<file path="src/rtl/solo_squash_input_conditioner_if.sv">
`default_nettype none
// ============================================================================
// solo_squash_input_conditioner_if : pad/strobe bundle of the input conditioner
// Revision 1.0
// ============================================================================
interface solo_squash_input_conditioner_if #(
  parameter int NUM_INPUTS = 4
);
  logic                  gpio_ready;
  logic [NUM_INPUTS-1:0] btn_n_in;
  logic [NUM_INPUTS-1:0] btn_n_out;
  logic [NUM_INPUTS-1:0] press_pulse;
  logic [NUM_INPUTS-1:0] release_pulse;

  modport master (
    output gpio_ready,
    output btn_n_in,
    input  btn_n_out,
    input  press_pulse,
    input  release_pulse
  );

  modport slave (
    input  gpio_ready,
    input  btn_n_in,
    output btn_n_out,
    output press_pulse,
    output release_pulse
  );
endinterface
`default_nettype wire

</file>
<file path="src/rtl/solo_squash_input_conditioner.sv">
`default_nettype none
// ============================================================================
// solo_squash_input_conditioner : sync, gate, debounce and strobe active-low pads
// Optional auto-repeat on REPEAT_MASK channels: SOLO_SQUASH_INPUT_REPEAT_EN
// Revision 1.0
// ============================================================================
module solo_squash_input_conditioner #(
  parameter int                    NUM_INPUTS      = 4,
  parameter int                    DEBOUNCE_CYCLES = 250000,
  parameter logic [NUM_INPUTS-1:0] REPEAT_MASK     = 4'b1100,
  parameter int                    REPEAT_DELAY    = 6250000,
  parameter int                    REPEAT_PERIOD   = 1250000
) (
  input  wire logic                      wb_clk_i,
  input  wire logic                      reset_n,
  solo_squash_input_conditioner_if.slave bus
);

  localparam int             CNT_W   = $clog2(DEBOUNCE_CYCLES);
  localparam logic [CNT_W-1:0] CNT_MAX = CNT_W'(DEBOUNCE_CYCLES - 1);

  logic [NUM_INPUTS-1:0] sync1;
  logic [NUM_INPUTS-1:0] sync2;
  logic [NUM_INPUTS-1:0] eff;

  always_ff @(posedge wb_clk_i or negedge reset_n) begin
    if (!reset_n) begin
      sync1 <= '1;
      sync2 <= '1;
    end else begin
      sync1 <= bus.btn_n_in;
      sync2 <= sync1;
    end
  end

  // Unconfigured GPIOs read as released on every channel.
  assign eff = bus.gpio_ready ? sync2 : {NUM_INPUTS{1'b1}};

  for (genvar i = 0; i < NUM_INPUTS; i++) begin : g_ch
    logic [CNT_W-1:0] cnt;
    logic             level;
    logic             press_q;
    logic             release_q;
    logic             commit;
    logic             rep_fire;

    assign commit = (eff[i] != level) && (cnt == CNT_MAX);

    always_ff @(posedge wb_clk_i or negedge reset_n) begin
      if (!reset_n) begin
        cnt       <= '0;
        level     <= 1'b1;
        press_q   <= 1'b0;
        release_q <= 1'b0;
      end else begin
        press_q   <= (commit && !eff[i]) || rep_fire;
        release_q <= commit && eff[i];
        if (eff[i] == level) begin
          cnt <= '0;
        end else if (commit) begin
          cnt   <= '0;
          level <= eff[i];
        end else begin
          cnt <= cnt + CNT_W'(1);
        end
      end
    end

`ifdef SOLO_SQUASH_INPUT_REPEAT_EN
    if (REPEAT_MASK[i]) begin : g_rep
      localparam int               REP_W     = $clog2(REPEAT_DELAY + REPEAT_PERIOD);
      localparam logic [REP_W-1:0] REP_FIRST = REP_W'(REPEAT_DELAY - 1);
      localparam logic [REP_W-1:0] REP_WRAP  = REP_W'(REPEAT_DELAY + REPEAT_PERIOD - 1);

      logic [REP_W-1:0] rep_cnt;

      // After the first repeat the counter loops over the last REPEAT_PERIOD values.
      always_ff @(posedge wb_clk_i or negedge reset_n) begin
        if (!reset_n) begin
          rep_cnt <= '0;
        end else if (commit || level) begin
          rep_cnt <= '0;
        end else if (rep_cnt == REP_WRAP) begin
          rep_cnt <= REP_W'(REPEAT_DELAY);
        end else begin
          rep_cnt <= rep_cnt + REP_W'(1);
        end
      end

      assign rep_fire = !level && !commit && ((rep_cnt == REP_FIRST) || (rep_cnt == REP_WRAP));
    end else begin : g_norep
      assign rep_fire = 1'b0;
    end
`else
    assign rep_fire = 1'b0;
`endif

    assign bus.btn_n_out[i]     = level;
    assign bus.press_pulse[i]   = press_q;
    assign bus.release_pulse[i] = release_q;
  end

endmodule
`default_nettype wire

</file>
<file path="src/flat_wrapper.sv">
// flat-port wrapper written by rule: the top's interface ports become plain ports
module solo_squash_input_conditioner_flat 
#(
  parameter int                    NUM_INPUTS      = 4,
  parameter int                    DEBOUNCE_CYCLES = 250000,
  parameter logic [NUM_INPUTS-1:0] REPEAT_MASK     = 4'b1100,
  parameter int                    REPEAT_DELAY    = 6250000,
  parameter int                    REPEAT_PERIOD   = 1250000
)
  (wb_clk_i, reset_n, bus_gpio_ready, bus_btn_n_in, bus_btn_n_out, bus_press_pulse, bus_release_pulse);
  solo_squash_input_conditioner_if #(.NUM_INPUTS(NUM_INPUTS)) bus_i ();
  input  wire logic wb_clk_i;
  input  wire logic reset_n;
  input wire logic [$bits(bus_i.gpio_ready)-1:0] bus_gpio_ready;
  input wire logic [$bits(bus_i.btn_n_in)-1:0] bus_btn_n_in;
  output wire logic [$bits(bus_i.btn_n_out)-1:0] bus_btn_n_out;
  output wire logic [$bits(bus_i.press_pulse)-1:0] bus_press_pulse;
  output wire logic [$bits(bus_i.release_pulse)-1:0] bus_release_pulse;
  assign bus_i.gpio_ready = bus_gpio_ready;
  assign bus_i.btn_n_in = bus_btn_n_in;
  assign bus_btn_n_out = bus_i.btn_n_out;
  assign bus_press_pulse = bus_i.press_pulse;
  assign bus_release_pulse = bus_i.release_pulse;
  solo_squash_input_conditioner #(.NUM_INPUTS(NUM_INPUTS), .DEBOUNCE_CYCLES(DEBOUNCE_CYCLES), .REPEAT_MASK(REPEAT_MASK), .REPEAT_DELAY(REPEAT_DELAY), .REPEAT_PERIOD(REPEAT_PERIOD)) u_core (.wb_clk_i(wb_clk_i), .reset_n(reset_n), .bus(bus_i));
endmodule
</file>
<file path="config.mk">
export PLATFORM = asap7
export DESIGN_NAME = solo_squash_input_conditioner_flat
export DESIGN_NICKNAME = d
export VERILOG_FILES = /design/src/rtl/solo_squash_input_conditioner_if.sv /design/src/rtl/solo_squash_input_conditioner.sv /design/src/flat_wrapper.sv
export SDC_FILE = /design/constraint.sdc
export NUM_CORES = 1
export LEC_CHECK = 0
export ABC_AREA = 0
export BUFFER_PORTS_ARGS = -buffer_cell BUFx2_ASAP7_75t_R
export CORE_ASPECT_RATIO = 1.75
export CORE_MARGIN = 1
export CORE_UTILIZATION = 30
export CORNER = TC
export CTS_CLUSTER_DIAMETER = 50
export DETAILED_ROUTE_END_ITERATION = 16
export PLACE_DENSITY = 0.46
export SYNTH_ARGS = -nofsm -noshare
export SYNTH_HDL_FRONTEND = slang
export SYNTH_SLANG_ARGS = --single-unit
</file>
<file path="constraint.sdc">
# times in ps, capacitances in fF
create_clock -name wb_clk_i -period 486 [get_ports wb_clk_i]
set_input_delay 24.3 -clock wb_clk_i [delete_from_list [all_inputs] [get_ports wb_clk_i]]
set_output_delay 24.3 -clock wb_clk_i [all_outputs]
set_load 1 [all_outputs]
</file>
== Word-level counts from Yosys, hierarchy flattened ==
Index checks and enable logic that the tools add are counted.
Word-level totals
  flip-flop bits (word level): 92
  input port bits: 7
  output and inout port bits: 12
  word-level logic and storage cells: 67
Cells by class
  $add $sub $neg: 4
  eq/ne operators: 12
  muxes and demuxes: 9
  bitwise gates (word level): 4
  reduce and logical (&&, ||, !) cells: 20
Operator list (count)
  $mux 18: 8
  $add 18x1->18 const B: 4
  $eq 18x18->1 const B: 4
  $logic_and 1x1->1: 12
  $reduce_and 2->1: 4
  $eq 1x1->1: 4
  $logic_not 1->1: 4
  $mux 4: 1
  $ne 1x1->1: 4
  $not 1->1: 4

== Depth between registers and ports, before layout ==
Gate-level depths: netlist of the first run.
  depth after elaboration: 5
  depth in mapped cells: 6
  depth with buffers taken out: 4

== Least setup slack after synthesis of the first run ==
Ideal clock, no wire load.
  path kind: flip-flop to flip-flop
  start: register u_core.g_ch[2].cnt[0]
  end: register u_core.g_ch[2].cnt[11]
  library setup time: 18.8 ps
  data arrival time: 253.0 ps
  setup slack: 214.2 ps
  stages on the path, launching flop included: 6
  path buffers: 1
  cell sequence: DFFASRHQNx1 -> OR5x1 -> BUFx3 -> OR4x1 -> XOR2x2 -> AND2x2
Between the ends
  longest elaborated chain between the ends: 4
  elaborated cells on any way between the ends: 5
RTL lines
  start: declaration: RTL line solo_squash_input_conditioner.sv:40  | logic [CNT_W-1:0] cnt;
  start signal: assignment: RTL line solo_squash_input_conditioner.sv:64  | cnt <= cnt + CNT_W'(1);
  parallel branches: the longest is 2 deep, another holds $add 18x1->18
  $mux 18 *: RTL line solo_squash_input_conditioner.sv:60  | end else if (commit) begin
  $mux 18 *: RTL line solo_squash_input_conditioner.sv:58  | if (eff[i] == level) begin
Mark *: on every way between the ends.
A chain may end at the register's enable or synchronous reset.

== Worst setup path after layout of the first run ==
  start: register u_core.g_ch[2].cnt[0]
  end: register u_core.g_ch[2].cnt[14]
Same word-level chain as after synthesis.

==> results of run 1 <==
-- worst min path at each step --
stage / start / endpoint / slack (ps) / depth (start not counted)
2_1_floorplan: reset_n / u_core.g_ch[0].level$_DFFE_PN1P_ / -2 / 0
3_3_place_gp: bus_btn_n_in[0] / u_core.sync1[0]$_DFF_PN1_ / 30 / 1
3_5_place_dp: bus_btn_n_in[0] / u_core.sync1[0]$_DFF_PN1_ / 30 / 1
4_1_cts: bus_btn_n_in[3] / u_core.sync1[3]$_DFF_PN1_ / 0.09 / 4
5_1_grt: reset_n / u_core.g_ch[2].cnt[13]$_DFF_PN0_ / 2 / 3
6_report: reset_n / u_core.g_ch[2].cnt[13]$_DFF_PN0_ / 1 / 3
-- flip-flops by register name, summed over array words and instances, names as in the netlist --
register               flops
u_core.g_ch.cnt           72
u_core.sync2               4
u_core.g_ch.release_q      4
u_core.g_ch.press_q        4
u_core.g_ch.level          4
u_core.sync1               4
-- cells by family (layout without fill, tap and decap cells) --
kind of cell,after synthesis,count (layout),synth area share [%]
AND/OR/NAND/NOR,218,218,29.4
flip-flops,92,92,49.3
buffers and inverters,79,108,6.26
AO/OA/AOI/OAI,56,56,10.7
XOR/XNOR,19,19,4.31
other,1,92,0.0618
-- metal layers --
layer | vias up | wire, um | part of all wire, %
M7 | - | 0 | 0
M6 | 0 | 0 | 0
M5 | 0 | 24 | 1.8
M4 | 22 | 67 | 5.1
M3 | 134 | 735 | 56
M2 | 2644 | 475 | 36
M1 | 1743 | - | -
-- per-stage QoR --
step | total power [uW] | worst slack (ps)
2_1_floorplan | 185 | 214
3_3_place_gp | 193 | 181
3_5_place_dp | 194 | 175
4_1_cts | 338 | 172
5_1_grt | 347 | 162
6_report | 333 | 171
-- cell type report --
| cell class | instances | share of cell area (%) |
|---|---|---|
| sequential | 92 | 42.7 |
| timing repair buffer | 41 | 3.71 |
| tap | 148 | 5.28 |
| clock buffer | 12 | 1.80 |
| tie | 92 | 4.92 |
| multi-input combinational | 293 | 38.4 |
| inverter | 51 | 2.73 |
| clock inverter | 4 | 0.446 |
-- layout by cell type, fill, tap and decap left out --
cell type | Yosys | routed
XOR2x2 | 6 | 6
BUFx8 | 0 | 2
OA31x2 | 3 | 3
INVx1 | 51 | 51
NAND2x1 | 35 | 35
OA211x2 | 12 | 12
AND2x2 | 22 | 22
OR3x1 | 29 | 29
NOR2x1 | 10 | 10
BUFx2 | 25 | 38
BUFx3 | 1 | 3
OR4x1 | 25 | 25
DFFASRHQNx1 | 92 | 92
XNOR2x2 | 13 | 13
TIEHIx1 | 1 | 92
AND5x1 | 8 | 8
OA21x2 | 4 | 4
BUFx4 | 0 | 9
AO31x2 | 8 | 8
INVx3 | 0 | 1
INVx6 | 0 | 1
AND3x2 | 3 | 3
NAND3x1 | 2 | 2
INVx4 | 0 | 2
BUFx10 | 0 | 1
OR5x1 | 12 | 12
OR2x2 | 14 | 14
NOR3x1 | 7 | 7
AND3x1 | 45 | 45
AOI21x1 | 4 | 4
AND4x1 | 6 | 6
OAI21x1 | 20 | 20
AO21x1 | 5 | 5
-- power groups by stage --
stage,Clock [uW],Combinational (uW),Sequential (uW)
6_report,141,37.9,154
5_1_grt,151,40.3,155
4_1_cts,146,37.9,154
3_5_place_dp,0,35.0,159
3_3_place_gp,0,34.8,158
2_1_floorplan,0,27.7,157
-- critical path, cell delays in order (launching register included) --
cell and delay [ps]:
DFFASRHQNx1 83, OR5x1 82, OR3x1 75, OAI21x1 25
OA211x2 31
==> run metrics, run 1 <==
Worst Setup EP u_core.g_ch[2].cnt[14]$_DFF_PN0_; total CTS buffers 9; multi-input logic area 31.4 um^2; most common cell in the netlist DFFASRHQNx1; Setup crit end kind register; DR vias/cell 6.20; Req. time, crit path 537 ps; DR pass1 iterations 3; drt initial violations 75; M2 Use GR 10.6%; status completed; Setup-failing EPs final 0; Fillers 1,094; Placed Instance Area 78.4 um^2; IO buf count 18; ys flop type DFFASRHQNx1; GRT Overall Usage 5.47%; f_max 3.17 GHz; Nets 587; dpl hpwl 924 um; Pint 222 uW; Final Non-Filler Cells 733; Reg2Reg Depth 4; worst flop-to-flop path endpoint u_core.g_ch[2].cnt[14]$_DFF_PN0_; CTS clk-pin slew, worst paths 29 ps; kind of critical path register to register; vias in the first global route 4,399; Tmin final 315 ps; die width 13.6 um; switch share 33.4%; P_sw 111 uW; most area-consuming cells after synthesis DFFASRHQNx1 49%, AND3x1 5.6%, NAND2x1 4.3%, OR4x1 3.6%, OR3x1 3.6%; crit path max fanout 12; relative max-transition margin 47.1%; reg2reg setup slack 171 ps; total grt overflow 0; Area Growth Syn to Fin 15.5%; period utilisation layout 64.8%; number of max-cap violations 0; sequential element share of the synthesized area 49.3%; unrepaired setup endpoints after global routing no; total negative slack 0 ps; Pleak 0.0520 uW; # resized after CTS 0; Residual DRC 0; DIE AREA 304 um^2; Avg Cell Area, Syn 0.152 um^2; peak supply drop 0.00129 V; M3 Use GR 12.4%; clock power share 42.3%; ratio of cells with drive above 1 in the final layout 24.3%; core area 231 um^2; Distinct cells, synth 28; Worst Tran Pin Value 169 ps; Slew Viols, Final 0; CTS tree done; largest net degree at the start of global routing 42; top cell type by total area after synthesis DFFASRHQNx1; global routing's busiest layer M3; Worst Skew 4.53 ps; share of total power in combinational logic 11.4%; Antenna Violating Nets Remaining 0; Fin. Hold Viols 0; Initial Util 30.7%; # hold bufs at CTS 19; post-CTS setup buffers 0; Post-Syn Area 70.8 um^2; clock latency on the worst-skew pair 68 ps; fin area 81.7 um^2; gpl congestion 0.508; M4 global-route usage 1.79%; crit path from u_core.g_ch[2].cnt[0]$_DFF_PN0_; clk root buf BUFx4; H-tree levels 3; Clock Sinks 92; Pwr per Cell Area 4070 nW/um^2; IO Count 19; Seq pwr share 46.3%; CP Data Arrival Time 366 ps; DP Cell Count 696; worst hold path type input port to async pin; Synth Instances 465; r2r startpoint u_core.g_ch[2].cnt[0]$_DFF_PN0_; top post-synthesis cells by count 92 x DFFASRHQNx1, 51 x INVx1, 45 x AND3x1; diode count 0; top-area cell type share of the netlist area 49.3%; Avg WL per Cell 1.78 um; routed wire length 1.30 mm; ys async rst share 100%; num rows 74; clk buf depth 2; flip-flop and latch area 34.9 um^2; synth warn 1; crit start category register; first-pass GRT wire length 2.12 mm; count of state elements after synthesis 92; hold slack 1.19 ps; Die H 22.3 um; via count 4,543; Layout Utilization 35.4%
(Power assumes the default switching activity.)
==> run 2, diff against run 1 <==
Settings changed: ABC_AREA 0 to 1, PLACE_DENSITY 0.46 to 0.47.
Clock period 486 ps to 260 ps, I/O delays scaled along.
==> run 2 against run 1 <==
First-iteration DRC count shrank 23%. Global-route usage grew 0.093 points. Hold slack improved by 7.4 ps. Register-to-register slack worse by 160 ps. Critical path type unchanged. Critical endpoint is now u_core.g_ch[3].cnt[14]$_DFF_PN0_.
==> run metrics, run 2 <==
ratio of cells with drive above 1 in the final layout 25.4%; clk root buf BUFx4; via count 4,969; core area 254 um^2; Largest register FFs 72; Post-Syn Area 77.0 um^2; Req. time, crit path 311 ps; f_max 4.02 GHz; routed wire length 1.42 mm; DR vias/cell 5.53; H-tree levels 3; count of state elements after synthesis 92; Slew Viols, Final 0; diode count 0; worst hold path type input port to async pin; status completed; M4 global-route usage 1.29%; relative max-transition margin 71.8%; Worst Skew 5.21 ps; M2 Use GR 10.8%; Avg Cell Area, Syn 0.138 um^2; Setup-failing EPs final 0; most common cell in the netlist DFFASRHQNx1; number of max-cap violations 0; ys flop type DFFASRHQNx1; CTS tree done; most area-consuming cells after synthesis DFFASRHQNx1 45%, NAND2x1 8.1%, NOR2x1 7.2%, AND3x1 5.2%, INVx1 4.9%; CTS clk-pin slew, worst paths 30 ps; peak supply drop 0.00270 V; IO Count 19; kind of critical path register to register; IO buf count 18; DR pass1 iterations 3; DIE AREA 327 um^2; Synth Instances 557; drt initial violations 58; Nets 745; Pleak 0.0661 uW; Tmin final 249 ps; Die H 23.2 um; total grt overflow 0; ys async rst share 100%; Pwr per Cell Area 6680 nW/um^2; global routing's busiest layer M3; vias in the first global route 4,967; total CTS buffers 9; sequential element share of the synthesized area 45.3%; top-area cell type share of the netlist area 45.3%; die width 14.1 um; Residual DRC 0; total negative slack 0 ps; dpl hpwl 1.08 mm; largest net degree at the start of global routing 21; GRT Overall Usage 5.57%; Avg WL per Cell 1.58 um; Initial Util 30.4%; Area Growth Syn to Fin 22.1%; CP Data Arrival Time 300 ps; Design Power 628 uW; crit start category register; top post-synthesis cells by count 92 x DFFASRHQNx1, 86 x INVx1, 71 x NAND2x1; crit path max fanout 5; Setup crit end kind register; gpl congestion 0.539; Clock Sinks 92; Antenna Violating Nets Remaining 0; most frequent cells in the layout 92 x DFFASRHQNx1, 92 x TIEHIx1, 86 x INVx1; synth warn 1; Distinct cells, synth 29; period utilisation layout 95.8%; clock latency on the worst-skew pair 69 ps; clk buf depth 2; largest register by flop count u_core.g_ch.cnt; Fin. Hold Viols 0; reg2reg setup slack 11 ps; M3 Use GR 13.0%; top cell type by total area after synthesis DFFASRHQNx1; Worst Tran Pin Value 90.2 ps; first-pass GRT wire length 2.33 mm; num rows 78; Fillers 1,278
## run 2: cell types whose count changed after synthesis, sizes merged, moves of 13 or more
| cell | before | now |
|---|---|---|
| NOR2 | 10 | 70 |
| NAND2 | 35 | 79 |
| INV | 51 | 91 |
| OR4 | 25 | 3 |
| AOI21 | 4 | 22 |
| NAND3 | 2 | 18 |
| OR3 | 29 | 14 |
| OA21 | 4 | 17 |
## run 2: kinds of logic after synthesis
group                  count (synthesis)  share of synthesized area, %
AND/OR/NAND/NOR                      279                          35.8
XOR/XNOR                              10                          2.08
buffers and inverters                107                          7.01
flip-flops                            92                          45.3
other                                  1                        0.0568
AO/OA/AOI/OAI                         68                          9.71
## run 2: worst paths after layout
path | start | end | cells after the start
max in group asynchronous | reset_n | u_core.g_ch[1].level$_DFFE_PN1P_ | 5
hold reg to reg | u_core.sync1[2]$_DFF_PN1_ | u_core.sync2[2]$_DFF_PN1_ | 1
setup / recovery | u_core.g_ch[3].cnt[1]$_DFF_PN0_ | u_core.g_ch[3].cnt[14]$_DFF_PN0_ | 7
setup reg to reg | u_core.g_ch[3].cnt[1]$_DFF_PN0_ | u_core.g_ch[3].cnt[14]$_DFF_PN0_ | 7
min in group wb_clk_i | bus_gpio_ready | u_core.g_ch[1].level$_DFFE_PN1P_ | 5
hold / removal | reset_n | u_core.g_ch[1].cnt[3]$_DFF_PN0_ | 5
## run 2: metrics by stage
stage | utilization, % | std cells | instance area (um^2) | hold slack (ps) | setup WS, ps
after floorplan | - | 648 | 81.0 | -13.7 | 1.79
final | 37.1 | 899 | 94.0 | 8.54 | 11.0
after detailed placement | 35.5 | 855 | 90.0 | 18.5 | 5.30
after CTS | 36.8 | 893 | 93.3 | 4.85 | 4.78
after global placement | 35.5 | 855 | 90.0 | 18.7 | 8.88
after global routing | 37.1 | 899 | 94.0 | 4.02 | -0.0871
## run 2: power by group
part           total, uW  internal (uW)  switching, uW
clock network        251           91.4            160
registers            281            268           12.3
logic               96.1           40.0           56.1
## run 2: timing repair
action,4_1_cts,5_1_grt
setup endpoints to repair,0,10
hold buffers,22,0
endpoints found under the hold margin,85,0
setup buffers,0,6
gates resized for setup,0,3
## run 2: per-layer routing
metal / wire [um] / part of all wire [%]
M7: 0 / 0
M5: 24 / 1.7
M6: 0 / 0
M4: 50 / 3.5
M2: 514 / 36
M3: 828 / 58
## run 2: cell type report
| type | count | area, um^2 | area share (%) |
|---|---|---|---|
| well taps | 156 | 4.55 | 4.84 |
| multi-input cells | 357 | 36.9 | 39.2 |
| flip-flops and latches | 92 | 34.9 | 37.1 |
| clock buffers | 10 | 1.12 | 1.19 |
| repair buffers | 95 | 7.86 | 8.36 |
| inverters | 91 | 4.13 | 4.39 |
| tie cells | 92 | 4.02 | 4.28 |
| clock inverters | 6 | 0.569 | 0.605 |
## run 2: critical path, stage by stage, from the launching register on
cell         delay [ps]
DFFASRHQNx1          72
NOR2x2               20
NAND2x2              24
NOR2x2               26
NAND2x2              25
NOR2x1               22
OR2x2                29
AOI21x1              11
==> run 3, diff against run 2 <==
Settings changed: PLACE_DENSITY 0.47 to 0.57, RECOVER_POWER from default to 25.
==> run 3 against run 2 <==
First-iteration DRC count rose by 34%. Clock-buffer cell count rose by 3. Largest cell class unchanged. Via count fell by 1.7%. Sequential share of layout area barely moved. Routed wire length fell by 2.3%. Maximum frequency fell by 1.5%. Largest power group unchanged. Register-to-register slack got worse by 4 ps. Clock power fell by 3%. Critical endpoint is now u_core.g_ch[1].cnt[12]$_DFF_PN0_. Global-route usage rose by 0.074 points. Critical path depth did not move. Critical path type unchanged. Core utilization barely moved. Final area fell by 0.12%.
==> run metrics, run 3 (synthesis results as in run 2) <==
Worst Skew 5.16 ps; Area Growth Syn to Fin 21.9%; Residual DRC 0; peak supply drop 0.00218 V; Tmin final 253 ps; flip-flop and latch area 34.9 um^2; Avg WL per Cell 1.54 um; WP buf/inv 1; Worst Tran Pin Value 153 ps; clk buf depth 2; crit-path most repeated cell NOR2x1; gpl congestion 0.543; die width 14.1 um; DR vias/cell 5.43; diode count 0; crit path cell chain NOR2x1, NAND2x2, NOR2x2, NAND2x1, BUFx3, XOR2x2, NOR2x1; ratio of cells with drive above 1 in the final layout 25.2%; CP peak stage delay 73 ps; routed wire length 1.38 mm; vias in the first global route 4,874; Setup-failing EPs final 0; CTS clk-pin slew, worst paths 27 ps; DIE AREA 327 um^2; crit start category register; DR pass1 iterations 2; total CTS buffers 9; clock latency on the worst-skew pair 68 ps; number of max-cap violations 0; Layout Utilization 37.0%; Req. time, crit path 308 ps; CTS tree done; Setup crit end kind register; hold slack 9.62 ps; Antenna Violating Nets Remaining 0; Initial Util 30.4%; total grt overflow 0; IO buf count 18; f_max 3.96 GHz; dpl hpwl 1.08 mm; Die H 23.2 um; Largest register FFs 72; GRT Overall Usage 5.64%; Fillers 1,309; largest net degree at the start of global routing 35; slowest CP cell DFFASRHQNx1; Pleak 0.0658 uW; Fin. Hold Viols 0; Crit path max-delay family simple AND/OR/NAND/NOR gates; H-tree levels 3; crit path max fanout 5; largest register by flop count u_core.g_ch.cnt; via count 4,884; relative max-transition margin 52.1%; Clock Sinks 92; status completed; IO Count 19; CP Data Arrival Time 301 ps; period utilisation layout 97.2%; total negative slack 0 ps; clk root buf BUFx4; core area 254 um^2; num rows 78; Slew Viols, Final 0; worst hold path type input port to register; Nets 745; multi-input logic area 36.7 um^2; Pwr per Cell Area 6620 nW/um^2; most frequent cells in the layout 92 x DFFASRHQNx1, 92 x TIEHIx1, 86 x INVx1; kind of critical path register to register; first-pass GRT wire length 2.31 mm; drt initial violations 78
## run 3: through the flow
stage	setup WS (ps)	power [uW]	cells	area, um^2
2_1_floorplan	1.79	349	648	81.0
3_3_place_gp	7.41	380	857	90.2
3_5_place_dp	4.98	380	857	90.2
4_1_cts	4.24	630	895	93.5
5_1_grt	-0.849	652	899	93.9
6_report	7.16	622	899	93.9
## run 3: area by class of cell
type | instances | area share (%)
flip-flops and latches | 92 | 37.2
clock inverters | 3 | 0.249
inverters | 91 | 4.40
clock buffers | 13 | 1.54
well taps | 156 | 4.85
tie cells | 92 | 4.29
repair buffers | 95 | 8.39
multi-input cells | 357 | 39.1
## run 3: report_power, final
part | total, uW | internal [uW] | switching [uW]
logic | 97.4 | 41.4 | 55.9
registers | 281 | 269 | 12.4
clock network | 243 | 104 | 140
total | 622 | 414 | 208
## run 3: worst paths after layout
kind	slack (ps)	end	startpoint	depth (start not counted)
worst min-delay path	10	u_core.sync1[3]$_DFF_PN1_	bus_btn_n_in[3]	5
max in group asynchronous	143	u_core.g_ch[2].level$_DFFE_PN1P_	reset_n	5
worst max-delay path	7	u_core.g_ch[1].cnt[12]$_DFF_PN0_	u_core.g_ch[1].cnt[0]$_DFF_PN0_	7
min in group asynchronous	17	u_core.g_ch[3].cnt[7]$_DFF_PN0_	reset_n	5
worst min register to register	43	u_core.sync2[2]$_DFF_PN1_	u_core.sync1[2]$_DFF_PN1_	1
worst max register to register	7	u_core.g_ch[1].cnt[12]$_DFF_PN0_	u_core.g_ch[1].cnt[0]$_DFF_PN0_	7
## run 3: what timing repair did
action	4_1_cts	5_1_grt
setup buffers	0	4
hold endpoints to repair	95	0
gates resized for setup	0	1
hold buffers	22	0
endpoints found under the setup margin	0	11
## run 3: metal layers
layer  wire [um]  vias up  GRT usage [%]  part of all wire (%)
M4            45       16           1.32                   3.3
M6             0        0              0                     0
M5            32        0           1.97                   2.3
M7             0        -              0                     0
M3           845      101           13.9                    61
M2           459     2745           9.79                    33
M1             -     2022              -                     -
## run 3: worst reg2reg max path: stages (launching register included)
cell,delay [ps]
DFFASRHQNx1,73
NOR2x1,29
NAND2x2,28
NOR2x2,22
NAND2x1,20
BUFx3,24
XOR2x2,28
NOR2x1,11
